$ cat src/rtl/rr_arb_pkg.sv
// Shared types and the round-robin search helper for rr_decoder_arbiter.
package rr_arb_pkg;

    localparam int N    = 3;
    localparam int NREQ = 2**N;

    typedef enum logic {IDLE, BUSY} arb_state_t;

    typedef struct packed {
        logic         found;
        logic [N-1:0] idx;
    } pick_t;

    // First set bit of req scanning ptr, ptr+1, ... with wrap-around.
    function automatic pick_t rr_pick(input logic [NREQ-1:0] req, input logic [N-1:0] ptr);
        pick_t        res;
        logic [N-1:0] cand;
        res = '0;
        for (int i = 0; i < NREQ; i++) begin
            cand = ptr + i[N-1:0];
            if (!res.found && req[cand]) begin
                res.found = 1'b1;
                res.idx   = cand;
            end
        end
        return res;
    endfunction

endpackage

$ cat src/rtl/binary_decoder_3b8b.sv
// 3-to-8 binary decoder with enable; output is all zeros when en is low.
module binary_decoder_3b8b (
    input  logic [2:0] sel,
    input  logic       en,
    output logic [7:0] out
);

    always_comb begin
        out = 8'h00;
        if (en) out[sel] = 1'b1;
    end

endmodule

$ cat src/rtl/rr_decoder_arbiter.sv
// Round-robin arbiter with binary winner index expanded to a one-hot grant.
// Optional hold-time limit enabled by defining ARB_TIMEOUT_EN.
module rr_decoder_arbiter #(
    parameter int N       = 3,
    parameter int TIMEOUT = 16
) (
    input  logic            clk,
    input  logic            reset,
    input  logic [2**N-1:0] req,
    input  logic            done,
    output logic [2**N-1:0] grant,
    output logic [N-1:0]    grant_idx,
    output logic            busy,
    output logic            timeout
);
    import rr_arb_pkg::*;

    if (TIMEOUT < 2) begin : g_timeout_range
        $error("rr_decoder_arbiter: TIMEOUT must be >= 2");
    end

    arb_state_t   state;
    logic [N-1:0] ptr;
    logic [N-1:0] next_ptr;
    logic         real_rel;
    logic         rel;
    pick_t        pick_idle;
    pick_t        pick_rel;

    assign busy      = (state == BUSY);
    assign next_ptr  = grant_idx + 1'b1;
    assign real_rel  = done || !req[grant_idx];
    assign pick_idle = rr_pick(req, ptr);
    assign pick_rel  = rr_pick(req, next_ptr);

`ifdef ARB_TIMEOUT_EN
    localparam int CW = $clog2(TIMEOUT);
    logic [CW-1:0] hold_cnt;
    logic          force_rel;

    assign force_rel = (hold_cnt == CW'(TIMEOUT - 1));
    assign rel       = real_rel || force_rel;

    always_ff @(posedge clk) begin
        if (reset) begin
            hold_cnt <= '0;
            timeout  <= 1'b0;
        end else begin
            timeout <= busy && force_rel && !real_rel;
            if (!busy || rel) hold_cnt <= '0;
            else              hold_cnt <= hold_cnt + 1'b1;
        end
    end
`else
    assign rel     = real_rel;
    assign timeout = 1'b0;
`endif

    always_ff @(posedge clk) begin
        if (reset) begin
            state     <= IDLE;
            ptr       <= '0;
            grant_idx <= '0;
        end else begin
            case (state)
                IDLE: begin
                    if (pick_idle.found) begin
                        grant_idx <= pick_idle.idx;
                        state     <= BUSY;
                    end
                end
                BUSY: begin
                    // Released owner drops to lowest priority; hand over with no idle bubble.
                    if (rel) begin
                        ptr <= next_ptr;
                        if (pick_rel.found) grant_idx <= pick_rel.idx;
                        else                state     <= IDLE;
                    end
                end
                default: state <= IDLE;
            endcase
        end
    end

    binary_decoder_3b8b u_dec (
        .sel (grant_idx),
        .en  (busy),
        .out (grant)
    );

endmodule

$ cat config.mk
export PLATFORM = asap7
export DESIGN_NAME = rr_decoder_arbiter
export DESIGN_NICKNAME = d
export VERILOG_FILES = /design/src/rtl/rr_arb_pkg.sv /design/src/rtl/binary_decoder_3b8b.sv /design/src/rtl/rr_decoder_arbiter.sv
export SDC_FILE = /design/constraint.sdc
export NUM_CORES = 1
export LEC_CHECK = 0
export BUFFER_PORTS_ARGS = -buffer_cell BUFx4_ASAP7_75t_R
export CORE_MARGIN = 0.75
export CORE_UTILIZATION = 60
export CORNER = BC
export DETAILED_ROUTE_END_ITERATION = 10
export PLACE_DENSITY_LB_ADDON = 0.25
export SLEW_MARGIN = 40
export SYNTH_ARGS = -nofsm -noshare
export SYNTH_HDL_FRONTEND = slang
export SYNTH_HIERARCHICAL = 1
export SYNTH_MINIMUM_KEEP_SIZE = 0
export SYNTH_SLANG_ARGS = --single-unit
$ cat constraint.sdc
# times in ps, capacitances in fF
create_clock -name clk -period 380 [get_ports clk]
set_input_delay 19 -clock clk [delete_from_list [all_inputs] [get_ports clk]]
set_output_delay 19 -clock clk [all_outputs]
set_load 10 [all_outputs]
; ---- After elaboration in Yosys (flattened, before gate mapping)
; Index checks and enable logic that the tools add are counted.
[classes]
order_cmp = 18
add_sub_neg = 15
bitwise_logic = 1
reduce_logical = 33
muxes = 61
eq_ne = 3
[ops]
columns = cell, n
row1 = < comparator 3 x 4 -> 1 bit (second input constant), 17
row2 = two-way mux 4 bit, 16
row3 = binary-select mux 1 bit (select 3 bit), 17
row4 = adder 3 bit (second input constant), 8
row5 = two-way mux 1 bit, 21
row6 = logical AND 1 bit, 15
row7 = logical NOT 1 bit, 15
row8 = adder 3 x 2 -> 3 bit (second input constant), 4
row9 = adder 3 x 1 -> 3 bit (second input constant), 3
row10 = two-way mux 3 bit, 3
row11 = two-way mux 8 bit, 1
row12 = one-hot mux 3 bit (2 select lines), 1
row13 = != test 2 x 1 -> 1 bit (second input constant), 2
row14 = demux 1 bit (select 3 bit), 1
row15 = greater-or-equal comparator 3 x 1 -> 1 bit (second input constant), 1
row16 = AND reduction 3 bit, 1
row17 = != test 2 bit (second input constant), 1
row18 = one-hot mux 1 bit (2 select lines), 1
row19 = AND reduction 2 bit, 1
row20 = logical OR 1 bit, 1
row21 = inverter 1 bit, 1
[totals]
register_bits = 7
input_bits = 11
output_inout_bits = 13

; ---- Longest topological paths before layout
; Gate-level depths: netlist (run 1).
[logic_depth]
word_depth = 28
ltp_mapped = 11
mapped_depth_nobuf = 9

; ---- Cells and area by module
; Netlist (run 1), hierarchy kept.
[modules_own_cells]
columns = module, cells_per_inst, seq_area_each_um2, n_inst, area_each_um2
row1 = rr_decoder_arbiter, 257, 2.041, 1, 28.635
row2 = binary_decoder_3b8b, 12, 0.000, 1, 1.137

; ---- Worst setup path after synthesis (run 1)
; No wires, ideal clock.
[synth_path]
kind = reg2reg
start = register grant_idx[0]
end = register grant_idx[2]
slack_ps = 93.7
t_arrival_ps = 279.4
period_less_slack_ps = 286.3
t_required_ps = 373.1
setup_ps = 6.9
path_stages_with_launch = 11
path_cell_list = DFFHQNx1 -> INVx2 -> OA211x2 -> OR3x2 -> AND4x1 -> BUFx6f -> AND4x2 -> AND3x4 -> NOR2x2 -> OA211x2 -> OA21x2
[synth_via]
elab_chain_cells = 28
elab_cells_between_ends = 56
classes_between = add/sub: 8 / eq/ne: 2 / mux: 29 / reduce/logical: 17
[synth_lines]
columns = item, line_no
row1 = start: declaration, rr_decoder_arbiter.sv:12  ; output logic [N-1:0] grant_idx,
row2 = start signal: assignment, rr_decoder_arbiter.sv:68  ; grant_idx <= pick_idle.idx;
row3 = start signal: assignment, rr_decoder_arbiter.sv:76  ; if (pick_rel.found) grant_idx <= pick_rel.idx;
row4 = "parallel branches: the longest is 28 deep, another holds adder 3 x 1 -> 3 bit", -
; Parallel ways; which one is timed is not known. The select of a mux whose other input is x is not followed.
; A chain may end at the register's enable or synchronous reset.

; ---- Final worst setup path (run 1)
[layout_path]
start = register grant_idx[1]
end = register grant_idx[2]
; Same word-level chain as after synthesis.

==> metrics.yaml, run 1 <==
grt_pass1_wl_um: 951
cts_setup_buffers: 0
wl_per_cell_um: 1.77
cts_resized: 0
yosys_most_used_dff: "DFFHQNx1"
maxSlewViolCount: 0
skew_ps: 1.43
track_usage_pct: 10.3
critical_path.cell_chain: "BUFx3, OR2x2, XNOR2x2, OR3x2, AND4x1, AND4x2, AND3x4, NOR2x2, OA211x2, OA21x2"
grt_use_m2_pct: 25.6
drive_gt1_share_pct: 50.9
area_delta_synth_final_pct: 9.16
ys_warn_count: 33
grt_setup_unrepaired: "false"
io_pins: 24
min_path_type: "in -> reg"
timing.rr.start: "grant_idx[1]"
dr.pass1.iters: 4
grt_max_degree: 37
hold_viol_final: 0
maxSlewHeadroom_pct: 73.1
hold_buffers: 0
cts_root_buf: "BUFx2"
viasPerCell: 7.65
critPathCaptureType: "flop"
cap_violations: 0
syn_nets: 280
hold_end: "grant_idx[0]"
r2r.worst_path.cells: 10
netlist.area_leader.share_pct: 17.6
numPortBuffers: 22
slowest_stage: "AND4x1"
r2r_setup_slack_ps: 65
dieArea_sq_um: 73.0
fin_crit_sh_pct: 82.8
ys_types: 39
yosys.area.top_type: "OA211x2"
tns_ps: 0
cp-start-kind: "flop"
syn_area_sq_um: 29.8
arrival_ps: 338
reg2reg_to: "grant_idx[2]"
leakagePower_nw: 21.7
max_freq_ghz: 3.18
cts_buffers: 3
grt.overflow.total: 0
use_m4_pct: 2.07
holdWs_ps: 4.32
die_w_um: 8.54
core-area_sq_um: 47.4
ant_nets: 0
use_m3_pct: 20.7
busiest_layer: "M2"
wirelength_um: 593
antennaDiodeCount: 0
status: "completed"
ys_async_sr_fraction_pct: 0
powerDensity_nw_per_um2: 25900
worst-path-buf-inv: 1
dp_hpwl_um: 483
critical_path_required_ps: 404
final.min_clock_period_ps: 315
worstPathMaxFanout: 31
grt_pass1_vias: 2176
tritoncts: "built"
clock_latency_ps: 28
yosysSeqAreaShare_pct: 6.86
worstHoldStart: "reset"
holdPathStages: 2
drcViolationCount: 0
path_clk_slew_ps: 11
clock-sinks: 7
htree_num_levels: 1
tightest_slew_ps: 86.0
ys_top_cells_by_area: "OA211x2 18%, NAND2x1 9.7%, OR3x1 7.1%"
clock_path_buffers: 2
setup_viol: 0
die_h_um: 8.54
ir_drop_uv: 4570
syn_area_per_cell_sq_um: 0.111
critPathMaxStageDelay_ps: 41
detail_route.iter0.violations: 62
cpLargestDelayFamily: "simple AND/OR/NAND/NOR gates"
fin_nets: 297
start_util_pct: 62.8
syn_inst: 269
setup.worst_path.class: "reg -> reg"
place.gp.congestion: 0.567
rows: 25
synth_seq_cells: 7
vias: 2564
[metal layers]
layer  up-vias  routed length (um)  part of all wire [%]
M5           0                   6                   1.0
M3         135                 292                    49
M4          11                  55                   9.3
M2        1388                 238                    40
M7           -                   0                     0
M1        1030                   -                     -
M6           0                   0                     0
[worst max path at each step]
stage / start / endpoint / cells past startpoint
after floorplan: grant_idx[0] / grant_idx[2] / 10
after global placement: grant_idx[1] / grant_idx[2] / 10
after detailed placement: grant_idx[1] / grant_idx[2] / 10
after CTS: grant_idx[1] / grant_idx[2] / 10
after global routing: grant_idx[1] / grant_idx[2] / 10
final: grant_idx[1] / grant_idx[2] / 10
[worst reg2reg max path, stage delays in order, from the launching register on]
cell      delay [ps]
DFFHQNx1          36
BUFx3             31
OR2x2             37
XNOR2x2           28
OR3x2             18
AND4x1            41
AND4x2            37
AND3x4            25
NOR2x2            11
OA211x2           30
OA21x2            17
[cells by family (layout without fill, tap and decap cells)]
group / after synthesis / in the layout / synth area share (%)
AND/OR/NAND/NOR: 122 / 122 / 40.5
AO/OA/AOI/OAI: 85 / 85 / 35.2
buffers and inverters: 40 / 56 / 9.75
XOR/XNOR: 14 / 14 / 7.54
flip-flops: 7 / 7 / 6.86
other: 1 / 1 / 0.147
[synthesized netlist by cell type, types with 4 or more instances]
master	n
AND2x2	13
AND3x1	8
AND4x1	6
AND4x2	8
AO21x1	8
BUFx2	5
BUFx6f	4
DFFHQNx1	7
INVx1	19
INVx2	5
NAND2x1	33
NOR2x1	7
NOR3x1	10
OA211x2	45
OA21x2	10
OAI21x1	4
OR3x1	24
OR3x2	4
XNOR2x2	11
[through the flow]
stage	setup slack, ps	power (mW)	util (%)	instance area, sq um	std cells
after floorplan	93.7	0.773	-	29.8	269
after global placement	72.6	0.810	68.0	32.2	331
after detailed placement	70.3	0.813	68.0	32.2	331
after CTS	69.0	0.838	68.6	32.5	335
after global routing	60.2	0.873	68.6	32.5	335
final	65.2	0.842	68.6	32.5	335
[registers in the layout, summed over array words and instances (netlist names)]
signal     flops
grant_idx      3
ptr            3
busy           1
[cell type report]
type                    instances  area, sq um
well taps                      50         1.46
inverters                      25         1.20
tie cells                       1       0.0437
fillers                       275         14.9
clock buffers                   4        0.292
multi-input cells             221         24.8
repair buffers                 27         2.68
flip-flops and latches          7         2.04
[cells in the final DEF, fill, tap and decap left out, types with 10 or more instances in the layout]
cell type / Yosys / layout
OR3x1: 24 / 24
OA211x2: 45 / 45
XNOR2x2: 11 / 11
BUFx4: 0 / 22
NOR3x1: 10 / 10
INVx1: 19 / 19
OA21x2: 10 / 10
NAND2x1: 33 / 33
AND2x2: 13 / 13
[report_power, final]
part,switching [mW],internal [mW]
combinational,0.399,0.361
clock,0.0105,0.0139
sequential,0.0139,0.0431
Note: power is estimated with default switching activity, not from simulation.
==> run 2: changes to the inputs <==
--- a/config.mk
+++ b/config.mk
@@ -5,9 +5,10 @@
 export SDC_FILE = /design/constraint.sdc
 export NUM_CORES = 1
 export LEC_CHECK = 0
+export ABC_AREA = 1
 export BUFFER_PORTS_ARGS = -buffer_cell BUFx4_ASAP7_75t_R
 export CORE_MARGIN = 0.75
-export CORE_UTILIZATION = 60
+export CORE_UTILIZATION = 61
 export CORNER = BC
 export DETAILED_ROUTE_END_ITERATION = 10
 export PLACE_DENSITY_LB_ADDON = 0.25
==> constraint.sdc (replaced) <==
# times in ps, capacitances in fF
create_clock -name clk -period 310 [get_ports clk]
set_input_delay 15.5 -clock clk [delete_from_list [all_inputs] [get_ports clk]]
set_output_delay 15.5 -clock clk [all_outputs]
set_load 10 [all_outputs]
==> metrics.yaml, run 2 <==
numPortBuffers: 22
clock_path_buffers: 2
ys_async_sr_fraction_pct: 0
worstHoldStart: "reset"
status: "completed"
wirelength_um: 608
cpMostUsedCell: "AOI21x1"
critPathCaptureType: "flop"
multi_input_area_sq_um: 25.3
timing.rr.start: "grant_idx[0]"
die_w_um: 8.56
dr.pass1.iters: 2
htree_num_levels: 1
critical_path_required_ps: 332
dp_hpwl_um: 541
cts_buffers: 3
netlist.area_leader.share_pct: 17.0
layout_common_cells: "59 x NAND2x1, 41 x NOR2x1, 35 x INVx1, 33 x AOI21x1, 32 x OAI21x1"
grt_setup_unrepaired: "false"
maxSlewHeadroom_pct: 78.3
grt_max_degree: 23
yosys_most_used_dff: "DFFHQNx1"
cts_root_buf: "BUFx2"
tightest_slew_ps: 69.3
drive_gt1_share_pct: 28.2
core-area_sq_um: 47.4
syn_area_sq_um: 30.4
p_int_mw: 0.430
final.min_clock_period_ps: 291
hold_end: "grant_idx[1]"
synth_comb_area_leader: "simple AND/OR/NAND/NOR gates"
place.gp.congestion: 0.550
synthAdderAreaFrac_pct: 0
powerDensity_nw_per_um2: 32400
grt_pass1_wl_um: 1020
holdPathStages: 3
cp-start-kind: "flop"
slowest_stage: "DFFHQNx1"
grt.overflow.total: 0
fin_crit_sh_pct: 93.9
dieArea_sq_um: 73.3
rows: 25
final_common_cell: "NAND2x1"
leakagePower_nw: 21.8
drcViolationCount: 0
grt_pass1_vias: 2298
comb_power_share_pct: 90.4
ys_types: 32
clkPwrFrac_pct: 2.9
ys_top_cells_by_area: "NAND2x1 17%, AOI21x1 13%, OAI21x1 12%"
p_seq_share_pct: 6.7
netlist_top_cells_count: "59 x NAND2x1, 41 x NOR2x1, 35 x INVx1, 33 x AOI21x1, 32 x OAI21x1"
path_clk_slew_ps: 12
switchingPower_mw: 0.677
tritoncts: "built"
setup_viol: 0
start_util_pct: 64.2
cap_violations: 0
clock_latency_ps: 29
wl_per_cell_um: 1.63
io_pins: 24
track_usage_pct: 10.6
synthMostInstantiatedCell: "NAND2x1"
setup.worst_path.class: "reg -> reg"
place_ws_ps: 18.9
min_path_type: "in -> reg"
syn_nets: 312
syn_area_per_cell_sq_um: 0.101
critPathMaxStageDelay_ps: 45
max_freq_ghz: 3.43
cts_setup_buffers: 0
ir_drop_uv: 5320
r2r_setup_slack_ps: 19
seqCellArea_sq_um: 2.04
skew_ps: 1.22
tns_ps: 0
yosysSeqAreaShare_pct: 6.70
final_cells: 373
worstPathMaxFanout: 22
antennaDiodeCount: 0
clock-sinks: 7
hold_viol_final: 0
ys_warn_count: 33
arrival_ps: 313
maxSlewViolCount: 0
dp_cells: 368
fin_nets: 335
worst-path-buf-inv: 3
cpLargestDelayFamily: "simple AND/OR/NAND/NOR gates"
synth_seq_cells: 7
synth_compound_area_share_pct: 33.7
setup_ws_ps: 18.8
viasPerCell: 6.59
synthXorXnorAreaFrac_pct: 4.74
syn_inst: 301
synthSimpleGateAreaFrac_pct: 44.5
reg2reg_to: "grant_idx[1]"
yosys.area.top_type: "NAND2x1"
die_h_um: 8.56
ant_nets: 0
switching_share_pct: 61.1
vias: 2459
fill_cells: 309
cts_resized: 0
area_delta_synth_final_pct: 12.4
r2r.worst_path.cells: 15
detail_route.iter0.violations: 17
critical_path.cell_chain: "BUFx6f, INVx2, NAND2x1, AOI21x1, OAI21x1, NAND2x2, NAND3x2, NOR3x2, NAND2x2, NOR2x2, INVx3, OAI21x1, AOI21x1, NAND2x1, AOI21x1"
==> run 2: cell types whose count changed after synthesis, moves of 6 or more <==
cell     delta
AND4x2      -8
OR3x1      -23
OA211x2    -44
NAND2x1    +26
NOR3x1      -9
AOI21x1    +31
INVx1      +16
XNOR2x2     -9
NOR2x1     +34
OAI21x1    +28
NAND2x2     +6
==> run 2: cell families (layout without fill, tap and decap cells) <==
family / count (synthesis) / after routing
buffers and inverters: 55 / 77
AO/OA/AOI/OAI: 90 / 90
AND/OR/NAND/NOR: 139 / 139
other: 1 / 1
flip-flops: 7 / 7
XOR/XNOR: 9 / 9
==> run 2: worst max-delay path by stage <==
stage                   end  depth (start not counted)  slack [ps]          from
6_report       grant_idx[1]                         15          19  grant_idx[0]
5_1_grt        grant_idx[1]                         15           6  grant_idx[0]
3_3_place_gp   grant_idx[1]                         15          21  grant_idx[0]
2_1_floorplan  grant_idx[1]                         14          28  grant_idx[2]
4_1_cts        grant_idx[1]                         15          23  grant_idx[0]
3_5_place_dp   grant_idx[1]                         15          19  grant_idx[0]
==> run 2: power groups by stage <==
stage / clock [mW] / combinational, mW / sequential (mW)
floorplan: 0 / 0.918 / 0.0563
global placement: 0 / 0.984 / 0.0751
detailed placement: 0 / 0.997 / 0.0753
CTS: 0.0309 / 0.998 / 0.0746
global route: 0.0325 / 1.04 / 0.0759
finish: 0.0316 / 1.00 / 0.0747
==> run 2: routing by layer <==
layer | GRT usage [%] | routed length, um
M2 | 24.7 | 237
M3 | 22.1 | 309
M4 | 2.52 | 53
M5 | 1.32 | 6
M6 | 0 | 0
M7 | 0 | 0
==> run 2: tightest hold or removal path: stages <==
cell and delay, ps:
BUFx2 10, BUFx4 18, AOI21x1 6
==> run 2: final cells by class <==
type / count / area share, %
multi-input cells: 238 / 73.8
repair buffers: 29 / 8.65
inverters: 44 / 6.31
flip-flops and latches: 7 / 5.97
well taps: 50 / 4.26
clock buffers: 4 / 0.853
tie cells: 1 / 0.128
==> run 2: through the flow <==
step                power (mW)  util [%]  hold slack, ps  cell area [sq um]
finish                    1.11      72.2            10.0               34.2
global route              1.15      72.2            9.95               34.2
CTS                       1.10      72.2            9.97               34.2
detailed placement        1.07      71.4            29.9               33.8
global placement          1.06      71.4            29.5               33.8
floorplan                0.974         -            10.2               30.4
==> run 2: repair_timing <==
action / in CTS / in global routing
setup endpoints to repair: 0 / 0
hold endpoints to repair: 2 / 0
hold buffers: 1 / 0
==> run 3: changes to the inputs <==
--- a/config.mk
+++ b/config.mk
@@ -8,8 +8,9 @@
 export ABC_AREA = 1
 export BUFFER_PORTS_ARGS = -buffer_cell BUFx4_ASAP7_75t_R
 export CORE_MARGIN = 0.75
-export CORE_UTILIZATION = 61
+export CORE_UTILIZATION = 62
 export CORNER = BC
+export CTS_BUF_LIST = BUFx4_ASAP7_75t_R
 export DETAILED_ROUTE_END_ITERATION = 10
 export PLACE_DENSITY_LB_ADDON = 0.25
 export SLEW_MARGIN = 40
==> metrics.yaml, run 3 (synthesis gave the netlist of run 2 again) <==
status: "completed"
vias: 2392
place.gp.congestion: 0.558
antennaDiodeCount: 0
path_clk_slew_ps: 10
clock_latency_ps: 35
ant_nets: 0
detail_route.iter0.violations: 16
critPathMaxStageDelay_ps: 43
cap_violations: 0
critical_path.cell_chain: "BUFx6f, INVx2, NAND2x1, AOI21x1, OAI21x1, NAND2x2, NAND3x2, NOR3x2, NAND2x2, NOR2x2, INVx3, OAI21x1, AOI21x1, NAND2x1, AOI21x1"
final_common_cell: "NAND2x1"
worst-path-buf-inv: 3
tritoncts: "built"
core-area_sq_um: 47.0
start_util_pct: 64.7
dp_hpwl_um: 518
maxSlewViolCount: 0
setup.worst_path.class: "reg -> reg"
leakagePower_nw: 22.0
slowest_stage: "DFFHQNx1"
grt.overflow.total: 0
wirelength_um: 572
die_w_um: 8.51
tns_ps: 0
grt_setup_unrepaired: "false"
io_pins: 24
numPortBuffers: 22
min_path_type: "in -> reg"
cts_buffers: 3
grt_max_degree: 23
arrival_ps: 319
max_freq_ghz: 3.41
final.min_clock_period_ps: 293
skew_ps: 0.895
maxSlewHeadroom_pct: 79.0
clock_path_buffers: 2
fin_crit_sh_pct: 94.7
fin_nets: 337
cts_root_buf: "BUFx4"
grt_pass1_wl_um: 983
drive_gt1_share_pct: 28.6
drcViolationCount: 0
clock-sinks: 7
dieArea_sq_um: 72.4
cts_resized: 0
wl_per_cell_um: 1.53
tightest_slew_ps: 67.1
grt_pass1_vias: 2218
layout_common_cells: "59 x NAND2x1, 41 x NOR2x1, 35 x INVx1, 33 x AOI21x1, 32 x OAI21x1"
holdWs_ps: 4.61
final_area_sq_um: 34.4
cp-start-kind: "flop"
ir_drop_uv: 5510
area_delta_synth_final_pct: 13.1
cpLargestDelayFamily: "simple AND/OR/NAND/NOR gates"
dr.pass1.iters: 2
hold_viol_final: 0
htree_num_levels: 1
place_area_sq_um: 34.0
critical_path_required_ps: 336
worstPathMaxFanout: 22
utilization_pct: 73.2
rows: 25
power.total_mw: 1.12
critPathCaptureType: "flop"
die_h_um: 8.51
powerDensity_nw_per_um2: 32400
track_usage_pct: 10.9
setup_viol: 0
cpMostUsedCell: "AOI21x1"
viasPerCell: 6.38
-- run 3: cell count changes in the layout (fill, tap and decap cells not counted), sizes merged --
| cell | before | now |
|---|---|---|
| BUF | 33 | 35 |
-- run 3: area by class of cell --
cell class | count | area (sq um)
inverter | 44 | 2.16
clock buffer | 4 | 0.408
tie | 1 | 0.0437
fill | 284 | 12.6
tap | 50 | 1.46
timing repair buffer | 31 | 3.08
sequential | 7 | 2.04
multi-input combinational | 238 | 25.3
-- run 3: final timing paths --
path / from / to / slack, ps / cells after the start
worst max register to register: grant_idx[0] / grant_idx[1] / 17 / 15
worst min register to register: grant_idx[2] / grant_idx[2] / 73 / 2
worst max-delay path: grant_idx[0] / grant_idx[1] / 17 / 15
worst min-delay path: reset / grant_idx[1] / 5 / 3
-- run 3: what timing repair did --
item                                    4_1_cts  5_1_grt
setup buffers                                 0        0
endpoints found under the hold margin         2        0
hold buffers                                  1        0
endpoints found under the setup margin        0        0
-- run 3: power breakdown --
group / internal (mW) / switching [mW]
logic: 0.362 / 0.636
registers: 0.0527 / 0.0209
clock network: 0.0305 / 0.0138
total: 0.446 / 0.670
-- run 3: tightest hold or removal path, cell delays in order --
cell,delay [ps]
BUFx2,10
BUFx4,18
AOI21x1,6
-- run 3: stage by stage --
stage / worst slack [ps] / instances
after floorplan: 28.5 / 301
after global placement: 20.2 / 370
after detailed placement: 15.5 / 370
after CTS: 19.4 / 375
after global routing: 6.53 / 375
final: 16.6 / 375
-- run 3: layer usage --
metal | vias up | routed length [um] | track usage [%]
M2 | 1264 | 228 | 26.7
M1 | 1004 | - | -
M5 | 0 | 3 | 0.689
M7 | - | 0 | 0
M3 | 118 | 285 | 21.8
M6 | 0 | 0 | 0
M4 | 6 | 54 | 3.04
